### config.mk
export PLATFORM = asap7
export DESIGN_NAME = sprite_palette_engine
export DESIGN_NICKNAME = d
export VERILOG_FILES = /design/src/rtl/sprite_palette_engine.sv
export SDC_FILE = /design/constraint.sdc
export NUM_CORES = 1
export LEC_CHECK = 0
export ABC_AREA = 1
export BUFFER_PORTS_ARGS = -buffer_cell BUFx4_ASAP7_75t_R
export CORE_UTILIZATION = 35
export CORNER = TC
export CTS_BUF_LIST = BUFx8_ASAP7_75t_R
export CTS_CLUSTER_SIZE = 16
export DETAILED_ROUTE_END_ITERATION = 10
export GPL_ROUTABILITY_DRIVEN = 0
export HOLD_SLACK_MARGIN = 15.0
export PLACE_DENSITY = 0.59
export SLEW_MARGIN = 20
export SYNTH_ARGS = -nofsm -noshare
export SYNTH_HDL_FRONTEND = slang
export SYNTH_SLANG_ARGS = --single-unit
export TNS_END_PERCENT = 5
### constraint.sdc
# times in ps, capacitances in fF
create_clock -name Clk -period 6020 [get_ports Clk]
set_input_delay 602 -clock Clk [delete_from_list [all_inputs] [get_ports Clk]]
set_output_delay 602 -clock Clk [all_outputs]
set_load 0.5 [all_outputs]
### src/rtl/sprite_palette_engine.sv
// Multi-palette sprite colour lookup with colour-key transparency, a one-cycle
// registered output and a frame-counted hit-flash overlay.
module sprite_palette_engine #(
  parameter int INDEX_W      = 4,
  parameter int COLOR_W      = 4,
  parameter int NUM_PAL      = 4,
  parameter int KEY_INDEX    = 0,
  parameter int FLASH_FRAMES = 8,
  localparam int PAL_W       = (NUM_PAL > 1) ? $clog2(NUM_PAL) : 1
) (
  input  logic                 Clk,
  input  logic                 Reset,
  input  logic                 pix_valid,
  input  logic [INDEX_W-1:0]   index,
  input  logic [PAL_W-1:0]     pal_sel,
  input  logic                 wr_en,
  input  logic [PAL_W-1:0]     wr_pal,
  input  logic [INDEX_W-1:0]   wr_index,
  input  logic [3*COLOR_W-1:0] wr_data,
  input  logic                 frame_start,
  input  logic                 flash_trig,
  output logic [COLOR_W-1:0]   red,
  output logic [COLOR_W-1:0]   green,
  output logic [COLOR_W-1:0]   blue,
  output logic                 transparent,
  output logic                 out_valid,
  output logic                 flashing
);

  localparam int DEPTH   = 2 ** INDEX_W;
  localparam int ENTRY_W = 3 * COLOR_W;
  localparam int CNT_W   = $clog2(FLASH_FRAMES + 1);
  localparam logic [INDEX_W-1:0] KEY       = INDEX_W'(KEY_INDEX);
  localparam logic [CNT_W-1:0]   FLASH_CNT = CNT_W'(FLASH_FRAMES);

  typedef enum logic {IDLE, FLASH} flash_state_t;

  flash_state_t state_q, state_d;
  logic [CNT_W-1:0] cnt_q, cnt_d;

  logic [ENTRY_W-1:0] pal_mem [NUM_PAL][DEPTH];
  logic [PAL_W-1:0]   rd_pal_p0;
  logic [ENTRY_W-1:0] entry_p0;
  logic               key_p0;
  logic               white_p0;

  function automatic logic [ENTRY_W-1:0] gray_entry(input int i);
    logic [31:0]        v;
    logic [COLOR_W-1:0] ch;
    v  = i;
    ch = v[COLOR_W-1:0];
    return {ch, ch, ch};
  endfunction

  // Palette storage: reset reloads the grayscale ramp; out-of-range writes drop.
  always_ff @(posedge Clk or posedge Reset) begin
    if (Reset) begin
      for (int p = 0; p < NUM_PAL; p++)
        for (int i = 0; i < DEPTH; i++)
          pal_mem[p][i] <= gray_entry(i);
    end else if (wr_en && (int'(wr_pal) < NUM_PAL)) begin
      pal_mem[wr_pal][wr_index] <= wr_data;
    end
  end

  // Stage p0: lookup reads the pre-edge array, so a colliding write is seen next cycle.
  always_comb begin
    rd_pal_p0 = (int'(pal_sel) < NUM_PAL) ? pal_sel : '0;
    entry_p0  = pal_mem[rd_pal_p0][index];
    key_p0    = (index == KEY);
    white_p0  = (state_q == FLASH) && !cnt_q[0];
  end

  // Stage p1: registered colour outputs, held while no pixel is presented.
  always_ff @(posedge Clk or posedge Reset) begin
    if (Reset) begin
      red         <= '0;
      green       <= '0;
      blue        <= '0;
      transparent <= 1'b0;
      out_valid   <= 1'b0;
    end else begin
      out_valid <= pix_valid;
      if (pix_valid) begin
        transparent <= key_p0;
        if (key_p0)
          {red, green, blue} <= '0;
        else if (white_p0)
          {red, green, blue} <= '1;
        else
          {red, green, blue} <= entry_p0;
      end
    end
  end

  always_ff @(posedge Clk or posedge Reset) begin
    if (Reset) begin
      state_q <= IDLE;
      cnt_q   <= '0;
    end else begin
      state_q <= state_d;
      cnt_q   <= cnt_d;
    end
  end

  // Retrigger takes priority over the frame tick that would otherwise count down.
  always_comb begin
    state_d = state_q;
    cnt_d   = cnt_q;
    case (state_q)
      IDLE: begin
        if (flash_trig) begin
          state_d = FLASH;
          cnt_d   = FLASH_CNT;
        end
      end
      FLASH: begin
        if (flash_trig) begin
          cnt_d = FLASH_CNT;
        end else if (frame_start) begin
          if (cnt_q > CNT_W'(1)) begin
            cnt_d = cnt_q - CNT_W'(1);
          end else begin
            state_d = IDLE;
            cnt_d   = '0;
          end
        end
      end
      default: begin
        state_d = IDLE;
        cnt_d   = '0;
      end
    endcase
  end

  assign flashing = (state_q == FLASH);

endmodule

## Word level (Yosys, flattened, before mapping)

Index checks and enable logic that the tools add are counted.

| operators by class | value |
|---|---|
| reduce and logical (&&, ||, !) cells | 6 |
| add/subtract/negate cells | 1 |
| order comparisons | 7 |
| eq/ne operators | 2 |
| bitwise gates (word level) | 5 |
| mux-type cells | 27 |

Operators by type and width:

| cell | number |
|---|---|
| $bwmux 768 | 1 |
| $mux 192 | 3 |
| $bmux 192 s2 | 1 |
| $demux 192 s2 | 1 |
| $bmux 12 s4 | 1 |
| $demux 12 s4 | 1 |
| $mux 4 | 10 |
| $mux 12 | 3 |
| $ge 5x5->1 const B | 2 |
| $not 4->5 | 2 |
| $pmux 4 s2 | 1 |
| $ge 3x3->1 const B | 2 |
| $not 2->3 | 2 |
| $lt 5x1->1 const B | 1 |
| $gt 4x1->1 const B | 1 |
| $logic_not 4->1 | 1 |
| $mux 1 | 4 |
| $sub 4x1->4 const B | 1 |
| $logic_and 1x1->1 | 3 |
| $lt 3x1->1 const B | 1 |
| $ne 3x3->1 const B | 1 |
| $ne 2x2->1 const B | 1 |
| $pmux 1 s2 | 1 |
| $reduce_and 2->1 | 1 |
| other kinds (2) | 2 |

| storage, ports and cells | value |
|---|---|
| register bits after elaboration | 787 |
| word-level logic and storage cells | 119 |
| output and inout port bits | 15 |
| input bits | 30 |

## Longest topological paths before layout

Gate-level depths: netlist of run 1.

| logic depth | value |
|---|---|
| depth after elaboration | 9 |
| mapped depth | 13 |
| gate-level depth less buffers | 10 |

## Worst setup path before layout of run 1

OpenSTA, ideal clock, no wires.

| timing | value |
|---|---|
| path kind | input-to-reg |
| from | input index[2] |
| to | register blue[0] |
| setup time | 27.1 ps |
| arrival time | 793.7 ps |
| cell stages on the path | 9 |
| slack | 5199.2 ps |
| buffers on the path | 2 |
| data required time | 5992.9 ps |
| cell sequence | BUFx3 INVx1 NAND2x1 BUFx4 AOI21x1 AOI22x1 AOI21x1 NOR3x1 OAI21x1 |

| between the ends | value |
|---|---|
| longest elaborated chain between the ends | 6 |
| elaborated cells on any way between the ends | 7 |
| classes of those cells | mux (5); bitwise (1); reduce/logical (1) |

RTL lines:

| what | RTL line | RTL |
|---|---|---|
| start, declared | 14 | `input logic [INDEX_W-1:0] index,` |
| $not 4->5 (not written as such) | 69 | `entry_p0 = pal_mem[rd_pal_p0][index];` |
| $bmux 12 s4 | 69 |  |
| $mux 12 (not written as such) (2 in series) | 69 |  |
| $mux 4 | 88 | `else if (white_p0)` |
| $mux 4 * | 86 | `if (key_p0)` |
| end signal, assigned | 91 | `{red, green, blue} <= entry_p0;` |
| end, declared | 24 | `output logic [COLOR_W-1:0] blue,` |

Mark *: on every way between the ends. The rest lies on a longest branch, timed or not. The select of a mux whose other input is x is not followed.
A chain may end at the register's enable or synchronous reset.

## Worst setup path after layout of run 1

| timing | value |
|---|---|
| from | input pal_sel[0] |
| to | register blue[0] |

| between the ends | value |
|---|---|
| longest elaborated chain between the ends | 9 |

RTL lines:

| what | RTL line | RTL |
|---|---|---|
| start, declared | 15 | `input logic [PAL_W-1:0] pal_sel,` |
| $not 2->3 (not written as such) | 69 |  |
| $bmux 192 s2 | 69 |  |
| $mux 192 (not written as such) (2 in series) | 69 |  |
| $bmux 12 s4 | 69 |  |
| $mux 12 (not written as such) (2 in series) | 69 |  |
| $mux 4 | 88 |  |
| $mux 4 | 86 |  |

No other way between the ends. The select of a mux whose other input is x is not followed.

==> PnR_summary.wiki, run 1 <==
{| class="wikitable"
! Metric !! Value
|-
| GRT overflow || 0
|-
| Count of pins on the block boundary || 45
|-
| Violations in the final reports || slew limit
|-
| Fraction of the core area covered by cells at the end of the flow || 0.382
|-
| Overall routing resource usage || 0.101
|-
| Placement Rows || 158
|-
| Die Outline Area || 2010 um^2
|-
| Syn Inst Count || 4535
|-
| Sum of M4 wire segment lengths after detailed routing || 1980 um
|-
| Post-route insts no fill || 5678
|-
| Switching power as a share of total power || 0.315
|-
| Endpoint of the worst-slack reg-to-reg timing path || red[3]$_DFFE_PP0P_
|-
| Number of filler instances in the final layout || 8833
|-
| Synth top area cells || DFFASRHQNx1_ASAP7_75t_R (46%), NAND2x1_ASAP7_75t_R (11%), OA21x2_ASAP7_75t_R (8.9%)
|-
| Minimum clock period after layout || 1059 ps
|-
| Average size of a mapped cell || 0.142 um^2
|-
| Internal power of the cells || 0.000266 W
|-
| DP Area || 668 um^2
|-
| Data required time at the worst endpoint || 6099 ps
|-
| Crit path launch type || input pin
|-
| Final-layout setup total negative slack || 0 ps
|-
| Max FO, Critical Path || 69
|-
| Via density per instance || 7.85
|-
| Data arrival time of the critical path || 1137 ps
|-
| Clk root buf || BUFx8_ASAP7_75t_R
|-
| Final Hold Violating Endpoints || 0
|-
| Worst relative slew slack || -0.113
|-
| # DRC || 0
|-
| Height of the die || 44.9 um
|-
| P_leak || 485 nW
|-
| Post-cts resize count || 0
|-
| Reg2Reg Launch Point || cnt_q[0]$_DFFE_PP0P_
|-
| TritonCTS buffer count || 100
|-
| Count of routing violations after the opening detailed-route iteration || 922
|-
| Endpoint of the worst hold-timing path || pal_mem[510]$_DFFE_PP1P_
|-
| Count of distinct cell types in the synthesized netlist || 31
|-
| Number of placed instances, taps included || 5460
|-
| Longest Clk Path Bufs || 3
|-
| Register area || 298 um^2
|-
| WL per Instance || 3.02 um
|-
| Net count reported at finish || 5231
|-
| Area share of the leading cell type in the synthesized netlist || 0.464
|-
| Share of the clock period used by the worst path after layout || 0.176
|-
| Hold Path Stages || 2
|-
| Count of H-tree levels built during CTS || 3
|-
| Worst voltage drop across the vdd grid || 0.000233 V
|-
| Unrepaired setup endpoints after global routing || no
|-
| Vias after detailed routing || 44600
|-
| Slack of the worst reg-to-reg path || 5707 ps
|-
| Number of nets with antenna violations after detailed routing || 0
|-
| Hold path start || pal_mem[510]$_DFFE_PP1P_
|-
| WL M2 || 6610 um
|-
| Category of the most critical setup path || in -> reg
|-
| Cell type with the largest total area after synthesis || DFFASRHQNx1_ASAP7_75t_R
|-
| Total length of routed M3 wires || 8190 um
|-
| Pin count of the biggest net entering global routing || 124
|-
| Vias in the first global route || 37900
|-
| Combinational Power Share || 0.229
|-
| Worst setup slack after placement || 4887 ps
|-
| Worst Setup End Kind || flip-flop
|-
| Die width || 44.9 um
|-
| Flop pwr share || 0.435
|-
| Number of failing setup endpoints in the final timing report || 0
|-
| Total count of max-transition violations in the final report || 38
|-
| FF-to-FF path depth || 6
|-
| Port Buf Inserts || 44
|-
| Cell area after synthesis || 643 um^2
|-
| Post-route design area || 698 um^2
|-
| Number of warnings issued by yosys || 1
|-
| Worst min-delay path class || reg -> reg
|-
| Maximum clock frequency || 945 MHz
|-
| Final WS setup || 4961 ps
|-
| Setup skew after layout || 7.56 ps
|-
| Register area share after synthesis || 0.464
|-
| HPWL reported at the end of detailed placement || 10100 um
|-
| Multi-input logic area || 292 um^2
|-
| Wire length after detailed routing || 17100 um
|-
| Effective utilization at floorplan || 0.352
|-
| Layout Area Growth over Synthesis || 8.62%
|-
| N_diodes || 0
|-
| Core area || 1830 um^2
|-
| First-pass GRT wire length || 24700 um
|-
| Count of hold buffers inserted by post-cts repair || 0
|-
| Total of flip-flops plus latches after synthesis || 787
|-
| Clock tree from TritonCTS || built
|-
| Clock transition time at the flip-flop clock pins of the worst setup and hold paths || 16 ps
|-
| Max cap viols || 0
|-
| Switching power || 0.000123 W
|-
| Clock latency on the worst-skew pair || 105 ps
|-
| Buffers inserted during post-CTS setup optimization || 0
|-
| Status || complete, but fails checks
|-
| Clock share of power || 0.337
|-
| Worst Max-Slew Pin Slew || 356 ps
|-
| Fraction of final layout cells with drive strength greater than 1 || 0.180
|-
| Clock sink count || 787
|-
| Power per cell area || 557 nW/um^2
|-
| 1st-pass router iterations || 4
|}
-- power groups by stage --
stage,clock [W],combinational [W],sequential (W)
floorplan,0,0.0000767,0.000177
global placement,0,0.0000870,0.000172
detailed placement,0,0.0000876,0.000172
CTS,0.000132,0.0000880,0.000169
global route,0.000138,0.0000933,0.000170
finish,0.000131,0.0000889,0.000169
-- cells in the mapped netlist, drive strengths merged --
| master | count |
|---|---|
| NAND2 | 805 |
| DFFASRHQN | 787 |
| OA21 | 563 |
| AO21 | 504 |
| NOR2 | 476 |
| BUF | 373 |
| INV | 366 |
| AOI21 | 275 |
| OAI21 | 237 |
| AND2 | 72 |
| AOI221 | 23 |
| AOI211 | 16 |
| OAI22 | 12 |
| AND3 | 10 |
| AOI22 | 6 |
| NOR3 | 5 |
| OR2 | 3 |
| OR3 | 1 |
| TIEHI | 1 |
-- through the flow --
step           total power [W]  hold slack [ps]
2_1_floorplan         0.000254             67.0
4_1_cts               0.000389             69.8
6_report              0.000389             69.7
3_5_place_dp          0.000260             69.5
5_1_grt               0.000401             71.0
3_3_place_gp          0.000259             69.4
-- cells in the final DEF (no fill, tap or decap), types with 3 or more instances in the layout --
master,n
AO21x1_ASAP7_75t_R,504
INVx3_ASAP7_75t_R,4
DFFASRHQNx1_ASAP7_75t_R,787
AND2x2_ASAP7_75t_R,72
OAI21x1_ASAP7_75t_R,237
INVx1_ASAP7_75t_R,396
OR2x2_ASAP7_75t_R,3
AOI21x1_ASAP7_75t_R,275
NAND2x2_ASAP7_75t_R,7
NOR2x1_ASAP7_75t_R,475
OAI22x1_ASAP7_75t_R,12
BUFx6f_ASAP7_75t_R,58
NOR3x1_ASAP7_75t_R,5
AOI211x1_ASAP7_75t_R,16
BUFx4_ASAP7_75t_R,42
AND3x1_ASAP7_75t_R,10
NAND2x1_ASAP7_75t_R,798
TIEHIx1_ASAP7_75t_R,787
AOI22x1_ASAP7_75t_R,6
BUFx8_ASAP7_75t_R,123
INVx4_ASAP7_75t_R,7
BUFx3_ASAP7_75t_R,35
INVx2_ASAP7_75t_R,15
BUFx10_ASAP7_75t_R,9
BUFx24_ASAP7_75t_R,6
OA21x2_ASAP7_75t_R,563
AOI221x1_ASAP7_75t_R,23
-- critical path: stages --
cell and delay [ps]:
BUFx12_ASAP7_75t_R 27, BUFx3_ASAP7_75t_R 72, BUFx6f_ASAP7_75t_R 71, BUFx3_ASAP7_75t_R 105, NOR2x1_ASAP7_75t_R 38, OAI21x1_ASAP7_75t_R 21
NOR2x1_ASAP7_75t_R 17, NOR2x1_ASAP7_75t_R 20, OAI21x1_ASAP7_75t_R 13, AOI21x1_ASAP7_75t_R 19, NOR3x1_ASAP7_75t_R 18, OAI21x1_ASAP7_75t_R 17
-- registers in the layout, indices dropped and copies added, names as in the netlist --
signal,cells
pal_mem,768
blue,4
cnt_q,4
green,4
red,4
flashing,1
out_valid,1
transparent,1
-- how the worst max path moves through the flow --
stage,start,to,slack [ps]
CTS,pal_sel[0],blue[0]$_DFFE_PP0P_,5004
floorplan,Reset,pal_mem[0]$_DFFE_PP1P_,1777
global route,pal_sel[0],blue[0]$_DFFE_PP0P_,4959
finish,pal_sel[0],blue[0]$_DFFE_PP0P_,4961
detailed placement,pal_sel[0],blue[0]$_DFFE_PP0P_,4887
global placement,pal_sel[0],blue[0]$_DFFE_PP0P_,4877
-- layout make-up --
type                       count  share of cell area
tap                          396              0.0165
clock buffer                 123              0.0308
multi-input combinational   3008               0.419
sequential                   787               0.427
clock inverter                60             0.00451
inverter                     366              0.0237
timing repair buffer         151              0.0294
tie                          787              0.0493
-- cells by family (layout without fill, tap and decap cells) --
family / Yosys count / in the layout / share of synthesized area
flip-flops: 787 / 787 / 0.464
buffers and inverters: 739 / 700 / 0.0812
AO/OA/AOI/OAI: 1636 / 1636 / 0.267
AND/OR/NAND/NOR: 1372 / 1372 / 0.188
other: 1 / 787 / 0.0000680
-- layer usage --
layer  vias up  global-route usage  share of wire
M1       15200                   -              -
M3        2776               0.200           0.48
M7           -                   0              0
M4         246              0.0260           0.12
M2       26300               0.254           0.39
M5           0              0.0158          0.021
M6           0                   0              0
No activity file was read; power rests on OpenSTA's default activity.
==> run 2: changes to the inputs <==
--- a/config.mk
+++ b/config.mk
@@ -5,7 +5,7 @@
 export SDC_FILE = /design/constraint.sdc
 export NUM_CORES = 1
 export LEC_CHECK = 0
-export ABC_AREA = 1
+export ABC_AREA = 0
 export BUFFER_PORTS_ARGS = -buffer_cell BUFx4_ASAP7_75t_R
 export CORE_UTILIZATION = 35
 export CORNER = TC
@@ -14,7 +14,7 @@
 export DETAILED_ROUTE_END_ITERATION = 10
 export GPL_ROUTABILITY_DRIVEN = 0
 export HOLD_SLACK_MARGIN = 15.0
-export PLACE_DENSITY = 0.59
+export PLACE_DENSITY = 0.6
 export SLEW_MARGIN = 20
 export SYNTH_ARGS = -nofsm -noshare
 export SYNTH_HDL_FRONTEND = slang
==> constraint.sdc (replaced) <==
# times in ps, capacitances in fF
create_clock -name Clk -period 915 [get_ports Clk]
set_input_delay 91.5 -clock Clk [delete_from_list [all_inputs] [get_ports Clk]]
set_output_delay 91.5 -clock Clk [all_outputs]
set_load 0.5 [all_outputs]
==> PnR_summary.wiki, run 2 <==
{| class="wikitable"
! Metric !! Value
|-
| Clk root buf || BUFx8_ASAP7_75t_R
|-
| Status || finished clean
|-
| Minimum clock period after layout || 543 ps
|-
| Worst min-delay path class || in -> reg
|-
| Vias in the first global route || 37300 (-1.7%)
|-
| First-pass GRT wire length || 24000 um (-2.8%)
|-
| P_leak || 461 nW (-5.0%)
|-
| Register ranked first by flip-flop count || pal_mem
|-
| Final hold slack || 27.0 ps (-42.7 ps)
|-
| Crit path launch type || input pin
|-
| Setup skew after layout || 6.93 ps (-0.629 ps)
|-
| Die width || 43.8 um (-2.3%)
|-
| Data required time at the worst endpoint || 997 ps (-5102 ps)
|-
| Unrepaired setup endpoints after global routing || no
|-
| Vias after detailed routing || 44800 (+0.57%)
|-
| Average size of a mapped cell || 0.142 um^2 (about the same)
|-
| Layout Area Growth over Synthesis || 8.90%
|-
| Worst Setup End Kind || flip-flop
|-
| Total of flip-flops plus latches after synthesis || 787 (unchanged)
|-
| Share of the clock period used by the worst path after layout || 0.594
|-
| Data arrival time of the critical path || 625 ps (-512 ps)
|-
| Clock tree from TritonCTS || built
|-
| Most used cells in the layout excluding fill and tap cells || NAND2x1_ASAP7_75t_R (820), DFFASRHQNx1_ASAP7_75t_R (787), TIEHIx1_ASAP7_75t_R (787)
|-
| Post-route design area || 667 um^2 (-4.5%)
|-
| Library cell with the highest instance count after synthesis || NAND2x1_ASAP7_75t_R
|-
| DP Area || 636 um^2 (-4.7%)
|-
| Area share of the leading cell type in the synthesized netlist || 0.487 (+0.0232)
|-
| Total count of max-transition violations in the final report || 0 (-100%)
|-
| Clock latency on the worst-skew pair || 104 ps (about the same)
|-
| Final Hold Violating Endpoints || 0 (unchanged)
|-
| Commonest non-fill, non-tap cell in the layout || NAND2x1_ASAP7_75t_R
|-
| Power per cell area || 4160 nW/um^2 (+650%)
|-
| 1st-pass router iterations || 4 (unchanged)
|-
| Number of warnings issued by yosys || 1 (unchanged)
|-
| Port Buf Inserts || 44 (unchanged)
|-
| Cell type with the largest total area after synthesis || DFFASRHQNx1_ASAP7_75t_R
|-
| Max cap viols || 0 (unchanged)
|-
| Register area share after synthesis || 0.487 (+0.0232)
|-
| HPWL reported at the end of detailed placement || 9480 um (-6.5%)
|-
| Synth top area cells || DFFASRHQNx1_ASAP7_75t_R (49%), OA21x2_ASAP7_75t_R (13%), NAND2x1_ASAP7_75t_R (12%)
|-
| Number of filler instances in the final layout || 8194 (-7.2%)
|-
| Longest Clk Path Bufs || 3 (unchanged)
|-
| Height of the die || 43.8 um (-2.3%)
|-
| Clock sink count || 787 (unchanged)
|-
| Primary flip-flop cell chosen by synthesis mapping || DFFASRHQNx1_ASAP7_75t_R
|-
| Count of distinct cell types in the synthesized netlist || 32 (+3.2%)
|-
| Cell area after synthesis || 612 um^2 (-4.8%)
|-
| Placement Rows || 154 (-2.5%)
|-
| GRT overflow || 0 (unchanged)
|-
| Overall routing resource usage || 0.102 (+0.000629)
|-
| Fraction of final layout cells with drive strength greater than 1 || 0.296 (+0.116)
|-
| Number of nets with antenna violations after detailed routing || 0 (unchanged)
|-
| Number of failing setup endpoints in the final timing report || 0 (unchanged)
|-
| Wire length after detailed routing || 16700 um (-2.8%)
|-
| Clock transition time at the flip-flop clock pins of the worst setup and hold paths || 14 ps (about the same)
|-
| Effective utilization at floorplan || 0.352 (+0.000368)
|-
| Pin count of the biggest net entering global routing || 149 (+20%)
|-
| # DRC || 0 (unchanged)
|-
| Final-layout setup total negative slack || 0 ps (unchanged)
|-
| Syn Inst Count || 4317 (-4.8%)
|-
| Maximum clock frequency || 1840 MHz
|-
| Net count reported at finish || 4921 (-5.9%)
|-
| Count of H-tree levels built during CTS || 3 (unchanged)
|-
| Die Outline Area || 1920 um^2 (-4.6%)
|-
| Category of the most critical setup path || in -> reg
|-
| Count of pins on the block boundary || 45 (unchanged)
|-
| WL per Instance || 3.11 um (+3.1%)
|-
| Worst Max-Slew Pin Slew || 307 ps (-49.3 ps)
|-
| TritonCTS buffer count || 99 (-1.0%)
|-
| FFs w/ async S/R, synth || 1.00 (unchanged)
|-
| Max FO, Critical Path || 76 (+10%)
|-
| Core area || 1740 um^2 (-4.9%)
|-
| Buffers inserted during post-CTS setup optimization || 0 (unchanged)
|-
| N_diodes || 0 (unchanged)
|-
| Slack of the worst reg-to-reg path || 605 ps (-5101 ps)
|-
| Via density per instance || 8.37 (+6.6%)
|-
| Worst voltage drop across the vdd grid || 0.00134 V (+480%)
|-
| Worst relative slew slack || 0.0413 (+0.154)
|-
| Max FFs per register || 768 (unchanged)
|-
| Commonest cells post-synth || NAND2x1_ASAP7_75t_R (820), DFFASRHQNx1_ASAP7_75t_R (787), OA21x2_ASAP7_75t_R (780)
|-
| Fraction of the core area covered by cells at the end of the flow || 0.384 (+0.00140)
|-
| Count of routing violations after the opening detailed-route iteration || 1266 (+37%)
|}
run 2: cell count changes in the layout (fill, tap and decap cells not counted), sizes merged, moves of 34 or more:
cell and change:
AOI21 -266, OA211 +352, OR3 +109, OAI21 -235, BUF -34, NOR2 -434, OA21 +217, AND2 -36
AO21 -57
run 2: where the power goes:
| group | leakage (nW) | internal [W] | switching, W | total (W) |
|---|---|---|---|---|
| clock network | 33.8 | 0.000503 | 0.000386 | 0.000889 |
| registers | 146 | 0.00110 | 0.0000904 | 0.00119 |
| logic | 281 | 0.000372 | 0.000318 | 0.000690 |
| total | 461 | 0.00198 | 0.000794 | 0.00277 |
run 2: stage by stage:
step | power (W) | setup slack [ps] | std cells
finish | 0.00277 | 372 | 5355
global placement | 0.00188 | 313 | 5159
global route | 0.00285 | 384 | 5355
floorplan | 0.00182 | 82.1 | 5103
detailed placement | 0.00189 | 308 | 5159
CTS | 0.00277 | 420 | 5342
run 2: logic make-up (layout without fill, tap and decap cells):
family | count (synthesis) | in the layout | share of synthesized area
buffers and inverters | 799 | 665 | 0.0795
AOI/OAI and AO/OA | 1647 | 1647 | 0.277
and+or+nand+nor | 1083 | 1083 | 0.156
DFF | 787 | 787 | 0.487
other | 1 | 787 | 0.0000714
run 2: layout make-up:
class	count	area (um^2)	share of cell area
flip-flops and latches	787	298	0.447
repair buffers	106	14.7	0.0221
multi-input cells	2730	265	0.398
inverters	380	17.1	0.0256
well taps	386	11.3	0.0169
clock buffers	134	23.4	0.0352
tie cells	787	34.4	0.0516
clock inverters	45	2.32	0.00348
run 2: per-layer routing:
| metal | share of wire | routed length, um | up-vias | track usage |
|---|---|---|---|---|
| M7 | 0 | 0 | - | 0 |
| M3 | 0.47 | 7830 | 3359 | 0.196 |
| M2 | 0.38 | 6400 | 26300 | 0.260 |
| M6 | 0 | 0 | 0 | 0 |
| M5 | 0.017 | 285 | 0 | 0.0129 |
| M1 | - | - | 14900 | - |
| M4 | 0.13 | 2160 | 226 | 0.0314 |
run 2: timing repair:
item | CTS | global route
hold buffers | 4 | 0
hold endpoints to repair | 18 | 0
gates resized for setup | 0 | 0
run 2: critical path, cell delays in order:
cell and delay (ps):
BUFx12_ASAP7_75t_R 25, BUFx10_ASAP7_75t_R 81, BUFx24_ASAP7_75t_R 61, OR2x2_ASAP7_75t_R 46, OA211x2_ASAP7_75t_R 41, AOI211x1_ASAP7_75t_R 21, OR3x1_ASAP7_75t_R 32, AND5x1_ASAP7_75t_R 48
AO221x1_ASAP7_75t_R 24
run 2: worst paths after layout:
kind / end / from / cells past startpoint
hold reg to reg: pal_mem[707]$_DFFE_PP0P_ / pal_mem[707]$_DFFE_PP0P_ / 1
hold / removal: out_valid$_DFF_PP0_ / pix_valid / 2
max in group asynchronous: pal_mem[17]$_DFFE_PP1P_ / Reset / 5
setup reg to reg: blue[0]$_DFFE_PP0P_ / pal_mem[540]$_DFFE_PP0P_ / 7
setup / recovery: blue[1]$_DFFE_PP0P_ / pal_sel[0] / 9
min in group asynchronous: pal_mem[561]$_DFFE_PP0P_ / Reset / 3
